Note: the PDK is modified. The flow below ran on ASAP7 with modified .lib files, in which the cells' delays, pin capacitances and power were randomly rescaled. The results are therefore not those of the original ASAP7. The other PDK files (.lef, .gds, wire RC) are unchanged.

--- src/rtl/cmd_dispatch_if.sv ---
// Command dispatcher bus: packet input, per-unit busy, control strobes,
// issue pulses and status/error reporting, grouped for the dispatcher port.
interface cmd_dispatch_if #(
    parameter int NUM_CH     = 8,
    parameter int OP_W       = 8,
    parameter int FIFO_DEPTH = 4
);
    localparam int LVL_W = $clog2(FIFO_DEPTH) + 1;

    logic              packet_ready;
    logic [OP_W-1:0]   opcode;
    logic [NUM_CH-1:0] BUSY;
    logic              flush;
    logic              err_clr;
    logic [NUM_CH-1:0] CMD;
    logic              pkt_accept;
    logic [LVL_W-1:0]  fifo_level;
    logic              err_unknown;
    logic              err_overflow;
    logic              err_timeout;
    logic [OP_W-1:0]   err_opcode;

    // Packet source / unit side
    modport master (
        output packet_ready, opcode, BUSY, flush, err_clr,
        input  CMD, pkt_accept, fifo_level, err_unknown, err_overflow, err_timeout, err_opcode
    );

    // Dispatcher side
    modport slave (
        input  packet_ready, opcode, BUSY, flush, err_clr,
        output CMD, pkt_accept, fifo_level, err_unknown, err_overflow, err_timeout, err_opcode
    );
endinterface

--- src/rtl/cmd_dispatch.sv ---
// Command dispatcher: queues opcodes in an in-order FIFO, decodes the head to
// a channel and issues a one-cycle CMD pulse once that unit is free. Unknown
// opcodes and heads stalled too long are discarded with sticky error flags.
module cmd_dispatch #(
    parameter int                NUM_CH      = 8,
    parameter int                OP_W        = 8,
    parameter int                OP_BASE     = 1,
    parameter logic [NUM_CH-1:0] VALID_MASK  = 8'hF7,
    parameter logic [NUM_CH-1:0] BYPASS_MASK = 8'h01,
    parameter int                FIFO_DEPTH  = 4,
    parameter int                TIMEOUT     = 1024
) (
    input logic           CLK,
    input logic           rst,
    cmd_dispatch_if.slave bus
);
    localparam int PTR_W       = (FIFO_DEPTH > 1) ? $clog2(FIFO_DEPTH) : 1;
    localparam int LVL_W       = $clog2(FIFO_DEPTH) + 1;
    localparam int CH_W        = (NUM_CH > 1) ? $clog2(NUM_CH) : 1;
    localparam int STALL_W     = (TIMEOUT > 1) ? $clog2(TIMEOUT) : 1;
    localparam int STALL_MAX_I = (TIMEOUT > 0) ? (TIMEOUT - 1) : 0;
    localparam logic [STALL_W-1:0] STALL_MAX = STALL_W'(STALL_MAX_I);

    logic [OP_W-1:0]    r_mem [FIFO_DEPTH];
    logic [PTR_W-1:0]   r_wr_ptr;
    logic [PTR_W-1:0]   r_rd_ptr;
    logic [LVL_W-1:0]   r_count;
    logic [STALL_W-1:0] r_stall;
    logic [NUM_CH-1:0]  r_holdoff;
    logic [NUM_CH-1:0]  r_cmd;
    logic               r_err_unk;
    logic               r_err_ovf;
    logic               r_err_to;
    logic [OP_W-1:0]    r_err_op;

    logic               w_empty;
    logic               w_full;
    logic [OP_W-1:0]    w_head;
    logic [OP_W:0]      w_diff;
    logic               w_in_range;
    logic [CH_W-1:0]    w_ch;
    logic               w_known;
    logic               w_active;
    logic               w_can_issue;
    logic               w_issue;
    logic               w_unknown;
    logic               w_blocked;
    logic               w_timeout;
    logic               w_pop;
    logic               w_push;
    logic               w_overflow;
    logic [NUM_CH-1:0]  w_issue_vec;

    assign w_empty = (r_count == '0);
    assign w_full  = (r_count == LVL_W'(FIFO_DEPTH));
    assign w_head  = r_mem[r_rd_ptr];

    // Channel index computed one bit wider so opcodes below OP_BASE cannot wrap into range
    assign w_diff     = {1'b0, w_head} - (OP_W+1)'(OP_BASE);
    assign w_in_range = ({1'b0, w_head} >= (OP_W+1)'(OP_BASE)) && (w_diff < (OP_W+1)'(NUM_CH));
    assign w_ch       = w_diff[CH_W-1:0];
    assign w_known    = w_in_range && VALID_MASK[w_ch];

    // Flush pre-empts every head action in its cycle
    assign w_active    = !w_empty && !bus.flush;
    assign w_can_issue = BYPASS_MASK[w_ch] || (!bus.BUSY[w_ch] && !r_holdoff[w_ch]);
    assign w_issue     = w_active && w_known && w_can_issue;
    assign w_unknown   = w_active && !w_known;
    assign w_blocked   = w_active && w_known && !w_can_issue;
    assign w_timeout   = (TIMEOUT != 0) && w_blocked && (r_stall == STALL_MAX);
    assign w_pop       = w_issue || w_unknown || w_timeout;

    // Full is judged on registered state only, so a pop never makes room for a same-cycle push
    assign w_push     = bus.packet_ready && !w_full && !bus.flush;
    assign w_overflow = bus.packet_ready && w_full && !bus.flush;

    generate
        for (genvar gi = 0; gi < NUM_CH; gi++) begin : g_issue
            assign w_issue_vec[gi] = w_issue && (w_ch == CH_W'(gi));
        end
    endgenerate

    // Queue storage: written at the tail, no reset needed since occupancy is tracked separately
    always_ff @(posedge CLK) begin
        if (w_push) begin
            r_mem[r_wr_ptr] <= bus.opcode;
        end
    end

    // Queue pointers and occupancy; pointers wrap naturally at the power-of-two depth
    always_ff @(posedge CLK) begin
        if (rst || bus.flush) begin
            r_wr_ptr <= '0;
            r_rd_ptr <= '0;
            r_count  <= '0;
        end else begin
            if (w_push) r_wr_ptr <= r_wr_ptr + PTR_W'(1);
            if (w_pop)  r_rd_ptr <= r_rd_ptr + PTR_W'(1);
            r_count <= r_count + LVL_W'(w_push) - LVL_W'(w_pop);
        end
    end

    // Issue pulse, one-cycle hold-off for the just-issued channel, and head stall counter
    always_ff @(posedge CLK) begin
        if (rst) begin
            r_cmd     <= '0;
            r_holdoff <= '0;
            r_stall   <= '0;
        end else begin
            r_cmd     <= w_issue_vec;
            r_holdoff <= w_issue_vec;
            if (bus.flush || w_pop) begin
                r_stall <= '0;
            end else if (w_blocked) begin
                r_stall <= r_stall + STALL_W'(1);
            end
        end
    end

    // Sticky error flags; a new event outranks a same-cycle clear
    always_ff @(posedge CLK) begin
        if (rst) begin
            r_err_unk <= 1'b0;
            r_err_ovf <= 1'b0;
            r_err_to  <= 1'b0;
            r_err_op  <= '0;
        end else begin
            r_err_unk <= w_unknown  || (r_err_unk && !bus.err_clr);
            r_err_ovf <= w_overflow || (r_err_ovf && !bus.err_clr);
            r_err_to  <= w_timeout  || (r_err_to  && !bus.err_clr);
            if (w_unknown || w_timeout) begin
                r_err_op <= w_head;
            end
        end
    end

    assign bus.CMD          = r_cmd;
    assign bus.pkt_accept   = !w_full;
    assign bus.fifo_level   = r_count;
    assign bus.err_unknown  = r_err_unk;
    assign bus.err_overflow = r_err_ovf;
    assign bus.err_timeout  = r_err_to;
    assign bus.err_opcode   = r_err_op;
endmodule

--- src/flat_wrapper.sv ---
// flat-port wrapper written by rule: the top's interface ports become plain ports
module cmd_dispatch_flat 
#(
    parameter int                NUM_CH      = 8,
    parameter int                OP_W        = 8,
    parameter int                OP_BASE     = 1,
    parameter logic [NUM_CH-1:0] VALID_MASK  = 8'hF7,
    parameter logic [NUM_CH-1:0] BYPASS_MASK = 8'h01,
    parameter int                FIFO_DEPTH  = 4,
    parameter int                TIMEOUT     = 1024
)
  (CLK, rst, bus_packet_ready, bus_opcode, bus_BUSY, bus_flush, bus_err_clr, bus_CMD, bus_pkt_accept, bus_fifo_level, bus_err_unknown, bus_err_overflow, bus_err_timeout, bus_err_opcode);
  cmd_dispatch_if #(.NUM_CH(NUM_CH), .OP_W(OP_W), .FIFO_DEPTH(FIFO_DEPTH)) bus_i ();
  input logic CLK;
  input logic rst;
  input wire logic [$bits(bus_i.packet_ready)-1:0] bus_packet_ready;
  input wire logic [$bits(bus_i.opcode)-1:0] bus_opcode;
  input wire logic [$bits(bus_i.BUSY)-1:0] bus_BUSY;
  input wire logic [$bits(bus_i.flush)-1:0] bus_flush;
  input wire logic [$bits(bus_i.err_clr)-1:0] bus_err_clr;
  output wire logic [$bits(bus_i.CMD)-1:0] bus_CMD;
  output wire logic [$bits(bus_i.pkt_accept)-1:0] bus_pkt_accept;
  output wire logic [$bits(bus_i.fifo_level)-1:0] bus_fifo_level;
  output wire logic [$bits(bus_i.err_unknown)-1:0] bus_err_unknown;
  output wire logic [$bits(bus_i.err_overflow)-1:0] bus_err_overflow;
  output wire logic [$bits(bus_i.err_timeout)-1:0] bus_err_timeout;
  output wire logic [$bits(bus_i.err_opcode)-1:0] bus_err_opcode;
  assign bus_i.packet_ready = bus_packet_ready;
  assign bus_i.opcode = bus_opcode;
  assign bus_i.BUSY = bus_BUSY;
  assign bus_i.flush = bus_flush;
  assign bus_i.err_clr = bus_err_clr;
  assign bus_CMD = bus_i.CMD;
  assign bus_pkt_accept = bus_i.pkt_accept;
  assign bus_fifo_level = bus_i.fifo_level;
  assign bus_err_unknown = bus_i.err_unknown;
  assign bus_err_overflow = bus_i.err_overflow;
  assign bus_err_timeout = bus_i.err_timeout;
  assign bus_err_opcode = bus_i.err_opcode;
  cmd_dispatch #(.NUM_CH(NUM_CH), .OP_W(OP_W), .OP_BASE(OP_BASE), .VALID_MASK(VALID_MASK), .BYPASS_MASK(BYPASS_MASK), .FIFO_DEPTH(FIFO_DEPTH), .TIMEOUT(TIMEOUT)) u_core (.CLK(CLK), .rst(rst), .bus(bus_i));
endmodule
--- config.mk ---
export PLATFORM = asap7
export DESIGN_NAME = cmd_dispatch_flat
export DESIGN_NICKNAME = d
export VERILOG_FILES = /design/src/rtl/cmd_dispatch_if.sv /design/src/rtl/cmd_dispatch.sv /design/src/flat_wrapper.sv
export SDC_FILE = /design/constraint.sdc
export NUM_CORES = 1
export LEC_CHECK = 0
export BC_NLDM_LIB_FILES = /design/modified/asap7sc7p5t_AO_RVT_FF_nldm_211120.lib /design/modified/asap7sc7p5t_INVBUF_RVT_FF_nldm_220122.lib /design/modified/asap7sc7p5t_OA_RVT_FF_nldm_211120.lib /design/modified/asap7sc7p5t_SIMPLE_RVT_FF_nldm_211120.lib /design/modified/asap7sc7p5t_SEQ_RVT_FF_nldm_220123.lib
export BUFFER_PORTS_ARGS = -buffer_cell BUFx3_ASAP7_75t_R
export CELL_PAD_IN_SITES_DETAIL_PLACEMENT = 0
export CELL_PAD_IN_SITES_GLOBAL_PLACEMENT = 2
export CORE_UTILIZATION = 35
export CORNER = BC
export CTS_BUF_LIST = BUFx4_ASAP7_75t_R
export CTS_CLUSTER_SIZE = 30
export DETAILED_ROUTE_END_ITERATION = 16
export PLACE_DENSITY_LB_ADDON = 0.1
export RECOVER_POWER = 25
export SLEW_MARGIN = 20
export SYNTH_ARGS = -nofsm -noshare
export SYNTH_HDL_FRONTEND = slang
export SYNTH_SLANG_ARGS = --single-unit
--- constraint.sdc ---
# times in ps, capacitances in fF
create_clock -name CLK -period 185 [get_ports CLK]
set_clock_uncertainty 10 [all_clocks]
set_input_delay 9.25 -clock CLK [delete_from_list [all_inputs] [get_ports CLK]]
set_output_delay 9.25 -clock CLK [all_outputs]
set_load 2 [all_outputs]
--- asap7_excerpts/config.mk ---
# Some lines of asap7/config.mk
# A value set with ?= is a default, which the design's own settings replace.
export DONT_USE_CELLS          = *x1p*_ASAP7* *xp*_ASAP7*
export DONT_USE_CELLS          += SDF* ICG*
export MIN_ROUTING_LAYER       ?= M2
export MIN_CLK_ROUTING_LAYER   ?= M4
export MAX_ROUTING_LAYER       ?= M7
--- asap7_excerpts/tech.lef ---
# Some lines of asap7/lef/asap7_tech_1x_201209.lef
LAYER M2
  TYPE ROUTING ;
  DIRECTION HORIZONTAL ;
  WIDTH 0.018 ;
  PITCH 0.045 0.036 ;
END M2
LAYER M3
  TYPE ROUTING ;
  DIRECTION VERTICAL ;
  PITCH 0.036 ;
  WIDTH 0.018 ;
END M3
LAYER M4
  TYPE ROUTING ;
  DIRECTION HORIZONTAL ;
  PITCH 0.048 ;
  WIDTH 0.024 ;
END M4
LAYER M5
  TYPE ROUTING ;
  DIRECTION VERTICAL ;
  PITCH 0.048 ;
  WIDTH 0.024 ;
END M5
LAYER M6
  TYPE ROUTING ;
  DIRECTION HORIZONTAL ;
  PITCH 0.064 ;
  WIDTH 0.032 ;
END M6
LAYER M7
  TYPE ROUTING ;
  DIRECTION VERTICAL ;
  PITCH 0.064 ;
  WIDTH 0.032 ;
  TYPE ROUTING ;
  DIRECTION VERTICAL ;
END M7
# Some lines of asap7/lef/asap7sc7p5t_28_R_1x_220121a.lef
SITE asap7sc7p5t
  CLASS CORE ;
  SIZE 0.054 BY 0.270 ;
END asap7sc7p5t
--- asap7_excerpts/setRC.tcl ---
# Some lines of asap7/setRC.tcl
# Resistance in kohm and capacitance in fF, per um of wire. Final timing uses extracted values instead.
set_layer_rc -layer M2 -resistance 4.62311E-02 -capacitance 1.84542E-01
set_layer_rc -layer M3 -resistance 3.63251E-02 -capacitance 1.53955E-01
set_layer_rc -layer M4 -resistance 2.03083E-02 -capacitance 1.89434E-01
set_layer_rc -layer M5 -resistance 1.93005E-02 -capacitance 1.71593E-01
set_layer_rc -layer M6 -resistance 1.18619E-02 -capacitance 1.76146E-01
set_layer_rc -layer M7 -resistance 1.25311E-02 -capacitance 1.47030E-01
set_wire_rc -signal -resistance 3.23151E-02 -capacitance 1.73323E-01
set_wire_rc -clock -resistance 5.13971E-02 -capacitance 1.44549E-01
--- asap7_excerpts/modified/cells.lib ---
/* modified .lib (not the original values) */
/* An excerpt, not the whole library; the values are the modified ones that the flow read. Cells:
   for some kinds of gate, the type with the most instances after synthesis of run 1. It also covers
   part of the worst setup path after layout of run 1. Delay tables are given for some arcs of that
   path, cut to the rows and columns near its slews and loads. Where several tables fit an arc's
   edges, the slowest sets its delay; tables that set no delay on this path are left out. Further
   tables are examples, with their first few index points only. Units and nominal conditions, the
   same in each file, are given once. Everything else is left out. */
/* /design/modified/asap7sc7p5t_AO_RVT_FF_nldm_211120.lib (modified) */
library (asap7sc7p5t_AO_RVT_FF_nldm_211120) {
  delay_model : table_lookup;
  capacitive_load_unit (1,ff);
  leakage_power_unit : "1pW";
  time_unit : "1ps";
  voltage_unit : "1V";
  nom_voltage : 0.77;
  lu_table_template (delay_template_7x7_x1) {
    variable_1 : input_net_transition;
    variable_2 : total_output_net_capacitance;
  }
  power_lut_template (power_template_7x7_x1) {
    variable_1 : input_transition_time;
    variable_2 : total_output_net_capacitance;
  }
  cell (AO21x1_ASAP7_75t_R) {
    area : 0.08748;
    leakage_power () {
      value : 110.72;
    }
    pin (Y) {
      direction : output;
      function : "(A1 * A2) + (B)";
      max_capacitance : 46.08;
      internal_power () {
        related_pin : "B";
        when : "(!A1 * !A2)";
        rise_power (power_template_7x7_x1) {
          index_1 ("5, 10");
          index_2 ("0.72, 1.44, 2.88");
          values ( \
            "0.107124, 0.112164, 0.116534", \
            "0.101981, 0.106127, 0.110651" \
          );
        }
      }
    }
    pin (A1) {
      direction : input;
      capacitance : 0.570407;
    }
    pin (A2) {
      direction : input;
      capacitance : 0.583439;
    }
    pin (B) {
      direction : input;
      capacitance : 0.583706;
    }
  }
  cell (AO31x2_ASAP7_75t_R) {
    area : 0.23328;
    pin (Y) {
      direction : output;
      function : "(A1 * A2 * A3) + (B)";
      max_capacitance : 92.16;
      timing () {
        related_pin : "A1";
        timing_sense : positive_unate;
        timing_type : combinational;
        cell_fall (delay_template_7x7_x1) {
          index_1 ("5, 10, 20, 40");
          index_2 ("1.44, 2.88");
          values ( \
            "7.21705, 8.42474", \
            "7.83492, 9.02957", \
            "8.85726, 10.0711", \
            "10.3436, 11.6165" \
          );
        }
      }
    }
    pin (A1) {
      direction : input;
      capacitance : 1.13768;
    }
    pin (A2) {
      direction : input;
      capacitance : 1.06506;
    }
    pin (A3) {
      direction : input;
      capacitance : 1.05579;
    }
    pin (B) {
      direction : input;
      capacitance : 0.916293;
    }
  }
}
/* /design/modified/asap7sc7p5t_INVBUF_RVT_FF_nldm_220122.lib (modified) */
library (asap7sc7p5t_INVBUF_RVT_FF_nldm_211120) {
  lu_table_template (delay_template_7x7_x1) {
    variable_1 : input_net_transition;
    variable_2 : total_output_net_capacitance;
  }
  cell (BUFx2_ASAP7_75t_R) {
    area : 0.0729;
    leakage_power () {
      value : 151.343;
    }
    pin (Y) {
      direction : output;
      function : "A";
      max_capacitance : 92.16;
    }
    pin (A) {
      direction : input;
      capacitance : 0.577042;
    }
  }
  cell (BUFx6f_ASAP7_75t_R) {
    area : 0.1458;
    pin (Y) {
      direction : output;
      function : "A";
      max_capacitance : 184.32;
      timing () {
        related_pin : "A";
        timing_sense : positive_unate;
        timing_type : combinational;
        cell_rise (delay_template_7x7_x1) {
          index_1 ("10, 20");
          index_2 ("2.88, 5.76, 11.52");
          values ( \
            "7.14291, 8.08937, 9.72009", \
            "8.56262, 9.52006, 11.1578" \
          );
        }
      }
    }
    pin (A) {
      direction : input;
      capacitance : 1.33316;
    }
  }
  cell (INVx1_ASAP7_75t_R) {
    area : 0.04374;
    leakage_power () {
      value : 54.1429;
    }
    pin (Y) {
      direction : output;
      function : "!A";
      max_capacitance : 46.08;
      timing () {
        related_pin : "A";
        timing_sense : negative_unate;
        timing_type : combinational;
        cell_rise (delay_template_7x7_x1) {
          index_1 ("5, 10");
          index_2 ("0.72, 1.44, 2.88");
          values ( \
            "2.83143, 3.90805, 6.01623", \
            "3.63719, 4.82483, 6.92351" \
          );
        }
      }
    }
    pin (A) {
      direction : input;
      capacitance : 0.581159;
    }
  }
}
/* /design/modified/asap7sc7p5t_OA_RVT_FF_nldm_211120.lib (modified) */
library (asap7sc7p5t_OA_RVT_FF_nldm_211120) {
  lu_table_template (delay_template_7x7_x1) {
    variable_1 : input_net_transition;
    variable_2 : total_output_net_capacitance;
  }
  cell (OA211x2_ASAP7_75t_R) {
    area : 0.11664;
    leakage_power () {
      value : 120.857;
    }
    pin (Y) {
      direction : output;
      function : "(A1 * B * C) + (A2 * B * C)";
      max_capacitance : 92.16;
      timing () {
        related_pin : "B";
        timing_sense : positive_unate;
        timing_type : combinational;
        when : "(A1 * A2 * C)";
        cell_fall (delay_template_7x7_x1) {
          index_1 ("5, 10");
          index_2 ("1.44, 2.88, 5.76");
          values ( \
            "15.854, 17.6389, 20.4742", \
            "16.8358, 18.6187, 21.4605" \
          );
        }
      }
    }
    pin (A1) {
      direction : input;
      capacitance : 0.519519;
    }
    pin (A2) {
      direction : input;
      capacitance : 0.547602;
    }
    pin (B) {
      direction : input;
      capacitance : 0.419536;
    }
    pin (C) {
      direction : input;
      capacitance : 0.429371;
    }
  }
}
/* /design/modified/asap7sc7p5t_SIMPLE_RVT_FF_nldm_211120.lib (modified) */
library (asap7sc7p5t_SIMPLE_RVT_FF_nldm_250407) {
  lu_table_template (delay_template_7x7) {
    variable_1 : input_net_transition;
    variable_2 : total_output_net_capacitance;
  }
  power_lut_template (power_template_7x7) {
    variable_1 : input_transition_time;
    variable_2 : total_output_net_capacitance;
  }
  cell (AND2x2_ASAP7_75t_R) {
    area : 0.08748;
    cell_leakage_power : 169.071;
    leakage_power () {
      value : 169.071;
    }
    pin (Y) {
      direction : output;
      function : "(A * B)";
      max_capacitance : 92.16;
    }
    pin (A) {
      direction : input;
      capacitance : 0.412835;
    }
    pin (B) {
      direction : input;
      capacitance : 0.421218;
    }
  }
  cell (AND2x4_ASAP7_75t_R) {
    area : 0.1458;
    pin (Y) {
      direction : output;
      function : "(A * B)";
      max_capacitance : 184.32;
      timing () {
        related_pin : "B";
        timing_sense : positive_unate;
        timing_type : combinational;
        cell_rise (delay_template_7x7) {
          index_1 ("5, 10");
          index_2 ("2.88, 5.76");
          values ( \
            "10.8179, 12.7398", \
            "11.9399, 13.8588" \
          );
        }
      }
    }
    pin (A) {
      direction : input;
      capacitance : 0.823652;
    }
    pin (B) {
      direction : input;
      capacitance : 0.793729;
    }
  }
  cell (FAx1_ASAP7_75t_R) {
    area : 0.20412;
    cell_leakage_power : 148.339;
    leakage_power () {
      value : 148.339;
    }
    pin (CON) {
      direction : output;
      function : "(!A * !B) + (!A * !CI) + (!B * !CI)";
      max_capacitance : 46.08;
      timing () {
        related_pin : "B";
        timing_sense : negative_unate;
        timing_type : combinational;
        when : "(!A * CI)";
        cell_rise (delay_template_7x7) {
          index_1 ("5, 10");
          index_2 ("0.72, 1.44");
          values ( \
            "12.5798, 15.8073", \
            "13.7044, 16.9741" \
          );
        }
      }
    }
    pin (SN) {
      direction : output;
      function : "(A * B * !CI) + (A * !B * CI) + (!A * B * CI) + (!A * !B * !CI)";
      max_capacitance : 46.08;
    }
    pin (A) {
      direction : input;
      capacitance : 1.69592;
    }
    pin (B) {
      direction : input;
      capacitance : 1.86084;
    }
    pin (CI) {
      direction : input;
      capacitance : 1.37057;
    }
  }
  cell (NAND2x1_ASAP7_75t_R) {
    area : 0.08748;
    cell_leakage_power : 72.2926;
    leakage_power () {
      value : 72.2926;
    }
    pin (Y) {
      direction : output;
      function : "(!A) + (!B)";
      max_capacitance : 46.08;
      timing () {
        related_pin : "B";
        timing_sense : negative_unate;
        timing_type : combinational;
        cell_fall (delay_template_7x7) {
          index_1 ("5, 10, 20");
          index_2 ("0.72, 1.44");
          values ( \
            "4.0129, 5.22162", \
            "4.90953, 6.35701", \
            "5.94591, 7.86735" \
          );
        }
      }
    }
    pin (A) {
      direction : input;
      capacitance : 0.873974;
    }
    pin (B) {
      direction : input;
      capacitance : 0.875246;
    }
  }
  cell (NOR2x1_ASAP7_75t_R) {
    area : 0.08748;
    cell_leakage_power : 67.4332;
    leakage_power () {
      value : 67.4332;
    }
    pin (Y) {
      direction : output;
      function : "(!A * !B)";
      max_capacitance : 46.08;
      timing () {
        related_pin : "A";
        timing_sense : negative_unate;
        timing_type : combinational;
        cell_rise (delay_template_7x7) {
          index_1 ("5, 10");
          index_2 ("0.72, 1.44");
          values ( \
            "5.76612, 7.3715", \
            "6.80184, 8.45846" \
          );
        }
      }
      internal_power () {
        related_pin : "B";
        rise_power (power_template_7x7) {
          index_1 ("5, 10");
          index_2 ("0.72, 1.44");
          values ( \
            "0.617744, 0.63202", \
            "0.601871, 0.61371" \
          );
        }
      }
    }
    pin (A) {
      direction : input;
      capacitance : 0.838869;
    }
    pin (B) {
      direction : input;
      capacitance : 0.850226;
    }
  }
  cell (OR2x6_ASAP7_75t_R) {
    area : 0.17496;
    pin (Y) {
      direction : output;
      function : "(A) + (B)";
      max_capacitance : 184.32;
      timing () {
        related_pin : "A";
        timing_sense : positive_unate;
        timing_type : combinational;
        cell_fall (delay_template_7x7) {
          index_1 ("10, 20");
          index_2 ("2.88, 5.76");
          values ( \
            "13.1264, 14.478", \
            "15.2221, 16.5641" \
          );
        }
      }
    }
    pin (A) {
      direction : input;
      capacitance : 0.968275;
    }
    pin (B) {
      direction : input;
      capacitance : 0.964143;
    }
  }
  cell (OR3x1_ASAP7_75t_R) {
    area : 0.08748;
    cell_leakage_power : 150.71;
    leakage_power () {
      value : 150.71;
    }
    pin (Y) {
      direction : output;
      function : "(A) + (B) + (C)";
      max_capacitance : 46.08;
    }
    pin (A) {
      direction : input;
      capacitance : 0.568715;
    }
    pin (B) {
      direction : input;
      capacitance : 0.533473;
    }
    pin (C) {
      direction : input;
      capacitance : 0.562253;
    }
  }
  cell (TIELOx1_ASAP7_75t_R) {
    area : 0.04374;
    cell_leakage_power : 2.4708;
    leakage_power () {
      value : 2.4708;
    }
    pin (L) {
      direction : output;
      function : "0";
    }
  }
  cell (XNOR2x2_ASAP7_75t_R) {
    area : 0.16038;
    cell_leakage_power : 265.508;
    leakage_power () {
      value : 265.508;
    }
    pin (Y) {
      direction : output;
      function : "(A * B) + (!A * !B)";
      max_capacitance : 92.16;
      timing () {
        related_pin : "B";
        timing_sense : non_unate;
        timing_type : combinational;
        cell_rise (delay_template_7x7) {
          index_1 ("5, 10");
          index_2 ("1.44, 2.88");
          values ( \
            "10.7486, 11.9534", \
            "11.5264, 12.7275" \
          );
        }
      }
    }
    pin (A) {
      direction : input;
      capacitance : 0.746746;
    }
    pin (B) {
      direction : input;
      capacitance : 0.699895;
    }
  }
}
/* /design/modified/asap7sc7p5t_SEQ_RVT_FF_nldm_220123.lib (modified) */
library (asap7sc7p5t_SEQ_RVT_FF_nldm_220123) {
  lu_table_template (delay_template_7x7) {
    variable_1 : input_net_transition;
    variable_2 : total_output_net_capacitance;
  }
  power_lut_template (passive_power_template_7x1) {
    variable_1 : input_transition_time;
  }
  cell (DFFHQNx1_ASAP7_75t_R) {
    area : 0.2916;
    leakage_power () {
      value : 271.256;
    }
    pin (QN) {
      direction : output;
      function : "IQN";
      max_capacitance : 46.08;
      timing () {
        related_pin : "CLK";
        timing_sense : non_unate;
        timing_type : rising_edge;
        cell_rise (delay_template_7x7) {
          index_1 ("5, 10");
          index_2 ("1.44, 2.88, 5.76");
          values ( \
            "21.8809, 25.0944, 30.4732", \
            "22.7854, 26.0026, 31.3935" \
          );
        }
      }
    }
    pin (CLK) {
      direction : input;
      capacitance : 0.375847;
      internal_power () {
        when : "(!D * !QN)";
        fall_power (passive_power_template_7x1) {
          index_1 ("5, 10, 20");
          values ( \
            "0.693441, 0.687844, 0.682862" \
          );
        }
      }
    }
    pin (D) {
      direction : input;
      capacitance : 0.447372;
    }
    ff (IQN,IQNN) {
      clocked_on : "CLK";
      next_state : "!D";
    }
  }
}
Results with the modified .lib:
# ---- After elaboration in Yosys (flattened, before gate mapping)
# Memory sizes are Yosys's and may differ from the RTL's. A register that Yosys moved wholly into a read port is not among the register bits.
# Index checks and enable logic that the tools add are counted.
dict set report op_classes {
  n_addsub 6
  order_cmp 3
  n_eq_ne 9
  muxes 10
  reduce_logical 44
}
# operator n
set ops {}
lappend ops {{$logic_and 1x1->1} 24}
lappend ops {{$eq 3x3->1 const B} 5}
lappend ops {{$add 10x1->10 const B} 1}
lappend ops {{$eq 10x10->1 const B} 1}
lappend ops {{$logic_or 1x1->1} 9}
lappend ops {{$lt 9x4->1 const B} 1}
lappend ops {{$sub 8x1->9 const B} 1}
lappend ops {{$ge 8x1->1 const B} 1}
lappend ops {{$logic_not 1->1} 8}
lappend ops {{$bmux 1 s3} 2}
lappend ops {{$eq 3x2->1 const B} 2}
lappend ops {{$logic_not 3->1} 2}
lappend ops {{$mux 1} 6}
lappend ops {{$add 2x1->2 const B} 2}
lappend ops {{$lt 3x4->1 const B} 1}
lappend ops {{$mux 2} 2}
lappend ops {{$add 3x1->3} 1}
lappend ops {{$eq 3x1->1 const B} 1}
lappend ops {{$sub 3x1->3} 1}
lappend ops {{$reduce_or 2->1} 1}
dict set report totals {
  ff_bits 36
  mem_bits_rw 32
  romBits 16
  wordCells 84
  n_memories 3
}
# memory words word_bits read_ports rd_clocked_by_memory_dff wr line
set memory_table {}
lappend memory_table {u_core.r_mem 4 8 1 1 1 cmd_dispatch.sv:24} ;# logic [OP_W-1:0] r_mem [FIFO_DEPTH];
lappend memory_table {{(name not given)} 8 1 1 0 0 cmd_dispatch.sv:66} ;# assign w_can_issue = BYPASS_MASK[w_ch] || (!bus.BUSY[w_ch] && !r_holdoff[w_ch]);
lappend memory_table {{(name not given)} 8 1 1 0 0 cmd_dispatch.sv:62} ;# assign w_known = w_in_range && VALID_MASK[w_ch];

# ---- Depth between registers and ports, before layout
# Gate-level depths: netlist of run 1.
dict set report depth {
  depth_word 12
  depth_mapped 15
  mapped_depth_nobuf 12
}

# ---- Least setup slack after synthesis of run 1
# Ideal clock, no wire load.
dict set report synth_path {
  path_type {register -> register}
  from {register with a tool-made name}
  to {register u_core.r_count[2], in the netlist u_core.bus.fifo_level[2]}
  t_arrival_ps 187.6
  slack_ps -21.4
  stages_incl_launch_ff 15
  n_path_buf 3
  period_less_slack_ps 206.4
  cell_sequence {DFFHQNx1 BUFx6f NAND2x1 OA211x2 OR2x6 OA211x2 OR5x1 BUFx3 AO31x2 OR2x2 BUFx2 FAx1 XNOR2x2 XNOR2x2 AND2x2}
}
# element line
set synth_rtl {}
lappend synth_rtl {{end signal: assignment} cmd_dispatch.sv:99} ;# r_count <= r_count + LVL_W'(w_push) - LVL_W'(w_pop);
lappend synth_rtl {{end: declaration} cmd_dispatch.sv:27} ;# logic [LVL_W-1:0] r_count;

# ---- Use of the excerpt's cells after synthesis of run 1
# cell n total_area_um2
set synth_cell_usage {}
lappend synth_cell_usage {DFFHQNx1 69 20.120}
lappend synth_cell_usage {INVx1 51 2.231}
lappend synth_cell_usage {NOR2x1 41 3.587}
lappend synth_cell_usage {AO21x1 38 3.324}
lappend synth_cell_usage {OA211x2 21 2.449}
lappend synth_cell_usage {NAND2x1 19 1.662}
lappend synth_cell_usage {AND2x2 15 1.312}
lappend synth_cell_usage {BUFx2 15 1.094}
lappend synth_cell_usage {OR3x1 14 1.225}
lappend synth_cell_usage {XNOR2x2 9 1.443}
lappend synth_cell_usage {AO31x2 1 0.233}
lappend synth_cell_usage {FAx1 1 0.204}
lappend synth_cell_usage {OR2x6 1 0.175}
lappend synth_cell_usage {BUFx6f 1 0.146}
lappend synth_cell_usage {TIELOx1 1 0.044}
lappend synth_cell_usage {{other types (20)} 91 10.323}
lappend synth_cell_usage {{all cells} 388 49.572}

# ---- Slew, load and delay along the final worst setup path of run 1
# Extracted parasitics: loads include the wires, and delays are computed at the effective capacitance, not at the whole load.
dict set report layout_path_start {
  path_type {register -> register}
  launch_clock_arrival_ps 24.5
}
# cell arc edge_in_out wire_delay_in_ps input_transition_ps fanout load_cap_fF arc_delay_ps
set layout_path_arcs {}
lappend layout_path_arcs {DFFHQNx1 {CLK to QN} {rise to rise} 0.0 8.1 2 2.26 24.2}
lappend layout_path_arcs {BUFx6f {A to Y} {rise to rise} 0.2 13.3 7 5.10 8.2}
lappend layout_path_arcs {NAND2x1 {B to Y} {rise to fall} 0.4 5.1 1 0.50 3.7}
lappend layout_path_arcs {OA211x2 {B to Y} {fall to fall} 0.0 4.6 3 3.38 18.0}
lappend layout_path_arcs {OR2x6 {A to Y} {fall to fall} 0.3 10.2 3 1.94 12.7}
lappend layout_path_arcs {OA211x2 {B to Y} {fall to fall} 0.1 4.8 1 0.53 14.7}
lappend layout_path_arcs {OR5x1 {B to Y} {fall to fall} 0.0 5.5 2 2.68 23.4}
lappend layout_path_arcs {AO31x2 {A1 to Y} {fall to fall} 0.6 15.2 3 2.54 9.1}
lappend layout_path_arcs {OR2x2 {B to Y} {fall to fall} 0.3 5.6 2 3.02 12.7}
lappend layout_path_arcs {FAx1 {B to CON} {fall to rise} 0.2 8.3 1 0.79 13.6}
lappend layout_path_arcs {XNOR2x2 {B to Y} {rise to fall} 0.0 21.9 1 0.72 14.1}
lappend layout_path_arcs {XNOR2x2 {B to Y} {fall to rise} 0.1 3.6 1 0.90 10.0}
lappend layout_path_arcs {AND2x4 {B to Y} {rise to rise} 0.1 3.9 1 0.51 9.0}
dict set report layout_path_end {
  t_arrival_ps 200.3
  t_required_ps 193.7
  slack_ps -6.6
}

Results with the modified .lib:
==> results of run 1 <==
==> Yosys cell counts (6+ instances only) <==
cell       n  share of area [%]
NOR2x1    41                7.2
DFFHQNx1  69                 41
XNOR2x2    9                2.9
OR3x1     14                2.5
AND3x1    15                2.6
OR2x2      7                1.2
OA211x2   21                4.9
AOI211x1   6                2.1
BUFx2     15                2.2
INVx1     51                4.5
AND4x1    10                2.1
OA21x2    15                3.1
AOI21x1    8                1.9
AO21x1    38                6.7
NAND2x1   19                3.4
AND2x2    15                2.6
==> through the flow <==
| stage | cells | area [µm²] | worst slack, ps |
|---|---|---|---|
| after floorplan | 388 | 49.64 | -20.69 |
| after global routing | 601 | 62.77 | -13.65 |
| after detailed placement | 535 | 57.87 | -13.96 |
| final | 601 | 62.77 | -6.621 |
| after global placement | 535 | 57.87 | -10.67 |
| after CTS | 598 | 62.81 | -7.286 |
==> what timing repair did <==
item / in CTS / in global routing
setup buffers: 2 / 3
resized for setup: 3 / 0
pin swaps: 9 / 3
hold buffers: 45 / 1
endpoints found under the hold margin: 41 / 1
endpoints found under the setup margin: 6 / 15
==> worst max-delay path, delay by kind of cell, from the launching register on <==
family / cells / cell delay (ps)
xor gates and xnor gates: 2 / 24
adders and majority gates: 1 / 14
buffers and inverters: 1 / 8
AOI/OAI and AO/OA: 3 / 42
and+or+nand+nor: 5 / 61
DFF: 1 / 24
==> layout make-up <==
type	instances	area share, %
well taps	86	3.995
clock inverters	5	0.4646
clock buffers	11	1.789
repair buffers	131	17.19
inverters	52	3.647
multi-input cells	246	40.79
flip-flops and latches	69	32.06
tie cells	1	0.06969
==> flip-flops by register name (all words and copies together), names as in the netlist, named ones only <==
register,cells
u_core.r_mem,32
u_core.r_stall,10
u_core.bus.err_opcode,8
u_core.r_holdoff,7
u_core.bus.fifo_level,3
u_core.r_rd_ptr,2
u_core.r_wr_ptr,2
u_core.bus.err_overflow,1
u_core.bus.err_timeout,1
u_core.bus.err_unknown,1
==> power by group <==
part / switching, mW / leakage [nW] / internal, mW
sequential: 0.0351 / 19.0 / 0.625
combinational: 0.188 / 47.5 / 0.302
clock: 0.169 / 1.73 / 0.171
total: 0.392 / 68.2 / 1.10
==> layer usage <==
metal  up-vias  wire length, µm
M5           0               32
M2        1874              451
M6           0                0
M4          32               60
M1        1539                -
M7           -                0
M3         122              439
==> worst min-delay path by stage <==
stage / startpoint / endpoint / slack, ps
detailed placement: rst / u_core.bus.err_timeout / 6
floorplan: bus_opcode[0] / u_core.r_mem[0][0] / 0.5
global route: bus_opcode[5] / u_core.r_mem[2][5] / 0.2
CTS: bus_opcode[4] / u_core.r_mem[0][4] / 0.02
finish: rst / u_core.bus.err_opcode[6] / 0.8
global placement: rst / u_core.bus.err_timeout / 6
==> cell families (layout without fill, tap and decap cells) <==
logic type,Yosys count,count (layout)
AO/OA/AOI/OAI,97,97
XOR/XNOR,10,10
adder cells (fa/ha/maj),1,1
buffers and inverters,72,199
flip-flops,69,69
other,1,1
AND/OR/NAND/NOR,138,138
==> flow_summary.ini, run 1 <==
[outcome]
violations = setup timing
outcome = finished, violations left

[sta]
finalMaxSlewViolations = 0
tns_ps = -10.51
finalSetupViolCount = 2
whs_ps = 0.7789
finalWorstPathRequiredPeriod_ps = 191.6
fin_ws_ps = -6.621
hold_viol = 0
clock.fmax_mhz = 5219
rsz0062_at_grt = yes
worst_pin_slew_ps = 32.88
finalCritPeriodShare_pct = 103.6
slew_headroom_pct = 89.73

[cts]
cts_buffers = 9
clk_latency_ps = 25
cts_root_buf = BUFx4
path_clk_slew_ps = 9
clkSinkCount = 69
htree_levels = 3
cts_tree = done
clockBufferDepth = 2

[worst_setup_path]
critPathArrivalTime_ps = 200
start_kind = flip-flop
cp_slowest_cell = DFFHQNx1
end_kind = flip-flop
timing.rr.end = u_core.bus.fifo_level[2]
required_ps = 194
crit_chain = BUFx6f > NAND2x1 > OA211x2 > OR2x6 > OA211x2 > OR5x1 > AO31x2 > OR2x2 > FAx1 > XNOR2x2 > XNOR2x2 > AND2x4
worstSetupPathType = reg2reg
critPathMaxFanout = 7
cp-endpoint = u_core.bus.fifo_level[2]
r2r_cells = 12
cpPeakStageDelay_ps = 24
regToRegSetupSlack_ps = -7

[yosys]
netlist_area_um2 = 49.57
synth_top_flop_cell = DFFHQNx1
synth-simple-area-share_pct = 25.79
yosysSeqAreaShare_pct = 40.59
avgSynthCellArea_um2 = 0.1278
synth.distinct_cells = 35
synth_fa_ha_area_share_pct = 0.4118
synth_xor_area_share_pct = 3.235
synthCells = 388
synth-compound-area-share_pct = 22.06
async_flop_share_pct = 0
synth_comb_area_leader = simple AND/OR/NAND/NOR gates
yosysWarnings = 1
ys_ff_latch = 69
syn-num-nets = 410

[final_layout]
mostFrequentLayoutCells = DFFHQNx1 (69), BUFx3 (65), BUFx2 (62)
layout_commonest_cell = DFFHQNx1
num_antenna_cells = 0
seq_area_um2 = 20.12
fillers = 766
nets = 532
drive_above_1_share_pct = 44.47
final_util_pct = 45.72
multiInputGateArea_um2 = 25.60
area_growth_pct = 26.62

[power_and_ir_drop]
p_leak_nw = 68.22
power_density_mw_per_mm2 = 23750
power.total_mw = 1.491
peakVddDrop_mv = 7.692

[global_route]
grt.busiest_layer = M2
grt_pass1_vias = 3512
grt.total_usage_pct = 6.655
use_m4_pct = 2.154
grt_pass1_wl_um = 1634
overflow = 0
grt_start_max_net_pins = 23
grt_use_m3_pct = 12.06
globalRoutem2Util_pct = 15.67

[routing]
wl_um = 984
post-route-drc-count = 0
wl_per_cell_um = 1.637
vias_per_cell = 5.935
via_count = 3567
first_pass_iters = 4
dr.first_iter.drc_count = 73
ant_nets = 0

[floorplanning]
rows = 43
coreArea_um2 = 137.3
die-area_um2 = 193.2
die_h_um = 13.90
start_util_pct = 36.10
fp.dieW_um = 13.90
io_pins = 44

[hold_path]
min_delay_path_depth = 5
hold_class = in2reg

[place]
portBuffers = 41
dp_hpwl_um = 725.4
place.gp.congestion = 0.5271

[job]
drv_cap = 0
Power figures use the tool's default switching activity.
==> inputs of run 2 (changes only) <==
Settings changed: CTS_BUF_LIST BUFx4_ASAP7_75t_R to BUFx2_ASAP7_75t_R.
Results with the modified .lib:
==> run 2 against run 1 <==
The flow still finishes with violations (setup timing). Cell count is 1.5% higher. Final area up 0.49%. Worst hold slack better by 3.8 ps. Global-route usage about the same. Critical path depth is 1 higher. Total power down 5.2%. Die area is the same. Register-to-register slack is essentially flat. Fmax down 0.36%. Combinational power is 0.8% higher. Routed wire length rose by 0.61%.
==> flow_summary.ini, run 2 (synthesized netlist as in run 1, its figures left out) <==
[routing]
dr.first_iter.drc_count = 84
wl_um = 990
via_count = 3641
first_pass_iters = 2
ant_nets = 0
vias_per_cell = 5.969
wl_per_cell_um = 1.623
post-route-drc-count = 0

[final_layout]
final_area_um2 = 63.07
num_antenna_cells = 0
largest-register = u_core.r_mem
layout_commonest_cell = BUFx2
mostFrequentLayoutCells = BUFx2 (81), DFFHQNx1 (69), BUFx3 (65)
final_util_pct = 45.94
area_growth_pct = 27.24
nets = 541
largest_register_ffs = 32
drive_above_1_share_pct = 45.23

[sta]
finalSetupViolCount = 2
finalMaxSlewViolations = 0
slew_headroom_pct = 89.27
rsz0062_at_grt = yes
finalCritPeriodShare_pct = 103.9
clock.fmax_mhz = 5200
whs_ps = 4.531
finalWorstPathRequiredPeriod_ps = 192.3
hold_viol = 0
worst_pin_slew_ps = 34.35
fin_ws_ps = -7.304

[worst_setup_path]
start_kind = flip-flop
critPathArrivalTime_ps = 202
required_ps = 195
end_kind = flip-flop
critPathMaxFanout = 7
worstSetupPathType = reg2reg

[power_and_ir_drop]
power_density_mw_per_mm2 = 22390
peakVddDrop_mv = 6.946
p_leak_nw = 68.27

[floorplanning]
fp.dieW_um = 13.90
die_h_um = 13.90
start_util_pct = 36.10
io_pins = 44
coreArea_um2 = 137.3
rows = 43
die-area_um2 = 193.2

[global_route]
overflow = 0
grt_start_max_net_pins = 23
grt_pass1_wl_um = 1634
grt.total_usage_pct = 6.633
grt_pass1_vias = 3527

[hold_path]
hold_class = in2reg

[place]
place_area_um2 = 57.87
dp_hpwl_um = 725.4
place.gp.congestion = 0.5271
portBuffers = 41

[cts]
cts_root_buf = BUFx2
clkSinkCount = 69
cts_tree = done
htree_levels = 3
path_clk_slew_ps = 12
clk_latency_ps = 24
clockBufferDepth = 2
cts_buffers = 9

[outcome]
violations = setup timing
outcome = finished, violations left

[job]
drv_cap = 0
run 2: changes by cell type in the layout (fill, tap and decap cells not counted):
cell   delta
BUFx2    +19
INVx1     +1
BUFx4    -11
run 2: cell type report:
class	count	area, µm²
clock inverters	6	0.3353
fillers	773	74.23
clock buffers	10	0.7290
inverters	52	2.289
tie cells	1	0.04374
multi-input cells	246	25.60
flip-flops and latches	69	20.12
well taps	86	2.508
repair buffers	140	11.45
run 2: worst paths after layout:
check                                  startpoint                        to  slack [ps]  cells after the start
worst min-delay path                    bus_flush  u_core.bus.fifo_level[1]           5                      6
worst min register to register  u_core.r_stall[9]         u_core.r_stall[9]           9                      1
worst max-delay path                    flip-flop  u_core.bus.fifo_level[2]          -7                     13
worst max register to register          flip-flop  u_core.bus.fifo_level[2]          -7                     13
run 2: critical path, stage by stage (launching register included):
cell,delay (ps)
DFFHQNx1,25
BUFx6f,8
NAND2x1,4
OA211x2,18
OR2x6,13
OA211x2,15
OR5x1,23
AO31x2,9
OR2x2,13
AOI21x1,5
FAx1,10
XNOR2x2,12
XNOR2x2,12
AND2x4,9
run 2: metal layers:
metal / global-route usage, % / wire length, µm / vias to the layer above
M1: - / - / 1557
M2: 15.70 / 453 / 1932
M3: 12.14 / 445 / 122
M4: 2.011 / 58 / 30
M5: 2.783 / 32 / 0
M6: 0 / 0 / 0
M7: 0 / 0 / -
run 2: power by group:
group | internal (mW) | total [mW] | switching (mW)
clock | 0.0930 | 0.262 | 0.169
combinational | 0.305 | 0.494 | 0.189
sequential | 0.621 | 0.656 | 0.0350
total | 1.02 | 1.41 | 0.393
run 2: metrics by stage:
| step | setup WS (ps) | instances | TNS [ps] | power (mW) |
|---|---|---|---|---|
| 3_3_place_gp | -10.67 | 535 | -20.13 | 1.118 |
| 6_report | -7.304 | 610 | -11.34 | 1.412 |
| 2_1_floorplan | -20.69 | 388 | -36.77 | 0.9799 |
| 3_5_place_dp | -13.96 | 535 | -27.61 | 1.117 |
| 5_1_grt | -14.46 | 610 | -25.85 | 1.463 |
| 4_1_cts | -7.489 | 602 | -12.17 | 1.414 |
run 2: repair_timing:
item | 4_1_cts | 5_1_grt
hold buffers | 49 | 6
setup buffers | 2 | 3
setup endpoints to repair | 6 | 14
gates cloned | 0 | 0
pin swaps | 10 | 3
endpoints found under the hold margin | 41 | 17
gates resized for setup | 3 | 0
==> inputs of run 3 (changes only) <==
Settings changed: RECOVER_POWER 25 to default.
Results with the modified .lib:
==> run 3 against run 2 <==
The run still ends with setup timing unresolved. Die area did not move. Combinational power is essentially flat. Fmax about the same. Largest cell class unchanged. Largest power group unchanged. Worst setup slack better by 0.15 ps. Sequential share of layout area fell by 0.12 points. Final area grew 0.37%. Critical endpoint unchanged. Clock-buffer cell count did not move.
==> flow_summary.ini, run 3 (synthesized netlist as in run 1, its figures left out) <==
[power_and_ir_drop]
internal_power_mw = 1.022
power_frac_clock_pct = 18.5
p_seq_share_pct = 46.4
power.total_mw = 1.415
power_switching_mw = 0.3925
sw_frac_of_total_pct = 27.75
comb_power_share_pct = 35.1
p_leak_nw = 69.18
power_density_mw_per_mm2 = 22350
peakVddDrop_mv = 6.945

[place]
place_area_um2 = 57.87
pre_cts_ws_ps = -13.96
place.gp.congestion = 0.5271
placedCellCount = 535
portBuffers = 41
dp_hpwl_um = 725.4

[floorplanning]
rows = 43
coreArea_um2 = 137.3
start_util_pct = 36.10
die_h_um = 13.90
io_pins = 44
die-area_um2 = 193.2
fp.dieW_um = 13.90

[hold_path]
min_delay_path_depth = 6
whs_endpoint = u_core.bus.fifo_level[1]
hp-start = bus_flush
hold_class = in2reg

[worst_setup_path]
critPathArrivalTime_ps = 202
crit_chain = BUFx6f > NAND2x1 > OA211x2 > OR2x6 > OA211x2 > OR5x1 > AO31x2 > OR2x2 > AOI21x1 > FAx1 > XNOR2x2 > XNOR2x2 > AND2x4
critPathMaxFanout = 7
worstSetupPathType = reg2reg
r2r_cells = 13
start_kind = flip-flop
cp_slowest_cell = DFFHQNx1
crit_family = simple AND/OR/NAND/NOR gates
regToRegSetupSlack_ps = -7
timing.rr.end = u_core.bus.fifo_level[2]
end_kind = flip-flop
required_ps = 195
path_buf_inv = 1
cpPeakStageDelay_ps = 25

[global_route]
grt.total_usage_pct = 6.633
grt_pass1_wl_um = 1634
overflow = 0
grt_pass1_vias = 3527
grt_start_max_net_pins = 23

[sta]
hold_viol = 0
slew_headroom_pct = 89.27
clock.fmax_mhz = 5204
finalCritPeriodShare_pct = 103.9
finalMaxSlewViolations = 0
fin_ws_ps = -7.152
finalSetupViolCount = 2
whs_ps = 4.372
worst_pin_slew_ps = 34.35
rsz0062_at_grt = yes
finalWorstPathRequiredPeriod_ps = 192.2
tns_ps = -11.03

[routing]
post-route-drc-count = 0
wl_per_cell_um = 1.621
ant_nets = 0
vias_per_cell = 5.944
first_pass_iters = 2
wl_m2_um = 451
wl_m4_um = 60
wl_um = 989
dr.first_iter.drc_count = 84
wl_m3_um = 444
via_count = 3626

[final_layout]
largest_register_ffs = 32
seq_area_um2 = 20.12
layout_commonest_cell = BUFx3
final_util_pct = 46.11
fillers = 770
drive_above_1_share_pct = 45.23
largest-register = u_core.r_mem
nets = 541
final_area_um2 = 63.31
final_cells = 610
multiInputGateArea_um2 = 25.60
num_antenna_cells = 0
area_growth_pct = 27.71
mostFrequentLayoutCells = BUFx3 (81), DFFHQNx1 (69), BUFx2 (65)

[cts]
htree_levels = 3
clkSinkCount = 69
path_clk_slew_ps = 12
cts_root_buf = BUFx2
cts_tree = done
clockBufferDepth = 2
cts_buffers = 9
clk_latency_ps = 24

[outcome]
violations = setup timing
outcome = finished, violations left

[job]
drv_cap = 0
-- run 3: cell types whose count changed in the layout (fill, tap and decap cells not counted) --
cell	before	now
BUFx3	65	81
BUFx2	81	65
-- run 3: worst reg2reg max path, stage by stage (launching register included) --
cell and delay [ps]:
DFFHQNx1 25, BUFx6f 8, NAND2x1 4, OA211x2 18, OR2x6 13, OA211x2 15, OR5x1 23, AO31x2 10
OR2x2 13, AOI21x1 6, FAx1 10, XNOR2x2 12, XNOR2x2 12, AND2x4 9
-- run 3: layer usage --
layer  track usage [%]  share of wire (%)
M7                   0                  0
M6                   0                  0
M5               2.783                3.2
M4               2.011                6.1
M3               12.14                 45
M2               15.70                 46
-- run 3: power by group through the flow --
| stage | clock [mW] | combinational, mW | sequential, mW |
|---|---|---|---|
| after detailed placement | 0 | 0.444 | 0.673 |
| after global routing | 0.286 | 0.520 | 0.660 |
| final | 0.262 | 0.496 | 0.656 |
| after global placement | 0 | 0.444 | 0.674 |
| after floorplan | 0 | 0.311 | 0.669 |
| after CTS | 0.269 | 0.489 | 0.657 |
-- run 3: area by class of cell --
| class | instances | area share (%) |
|---|---|---|
| Clock buffer | 10 | 1.152 |
| Clock inverter | 6 | 0.5297 |
| Inverter | 52 | 3.616 |
| Multi-Input combinational cell | 246 | 40.44 |
| Sequential cell | 69 | 31.78 |
| Tap cell | 86 | 3.961 |
| Tie cell | 1 | 0.06909 |
| Timing Repair Buffer | 140 | 18.45 |
-- run 3: worst max-delay path by stage --
stage,slack (ps),cells after the start,end
6_report,-7,13,u_core.bus.fifo_level[2]
4_1_cts,-7,13,u_core.bus.fifo_level[2]
2_1_floorplan,-21,15,u_core.bus.fifo_level[2]
3_5_place_dp,-14,13,u_core.bus.fifo_level[2]
5_1_grt,-14,13,u_core.bus.fifo_level[2]
3_3_place_gp,-11,13,u_core.bus.fifo_level[2]
-- run 3: what timing repair did --
action                                  CTS  global route
endpoints found under the setup margin    6            14
resized for setup                         3             0
hold endpoints to repair                 41            17
pin swaps                                10             3
setup buffers                             2             3
gates cloned                              0             0
hold buffers                             49             6
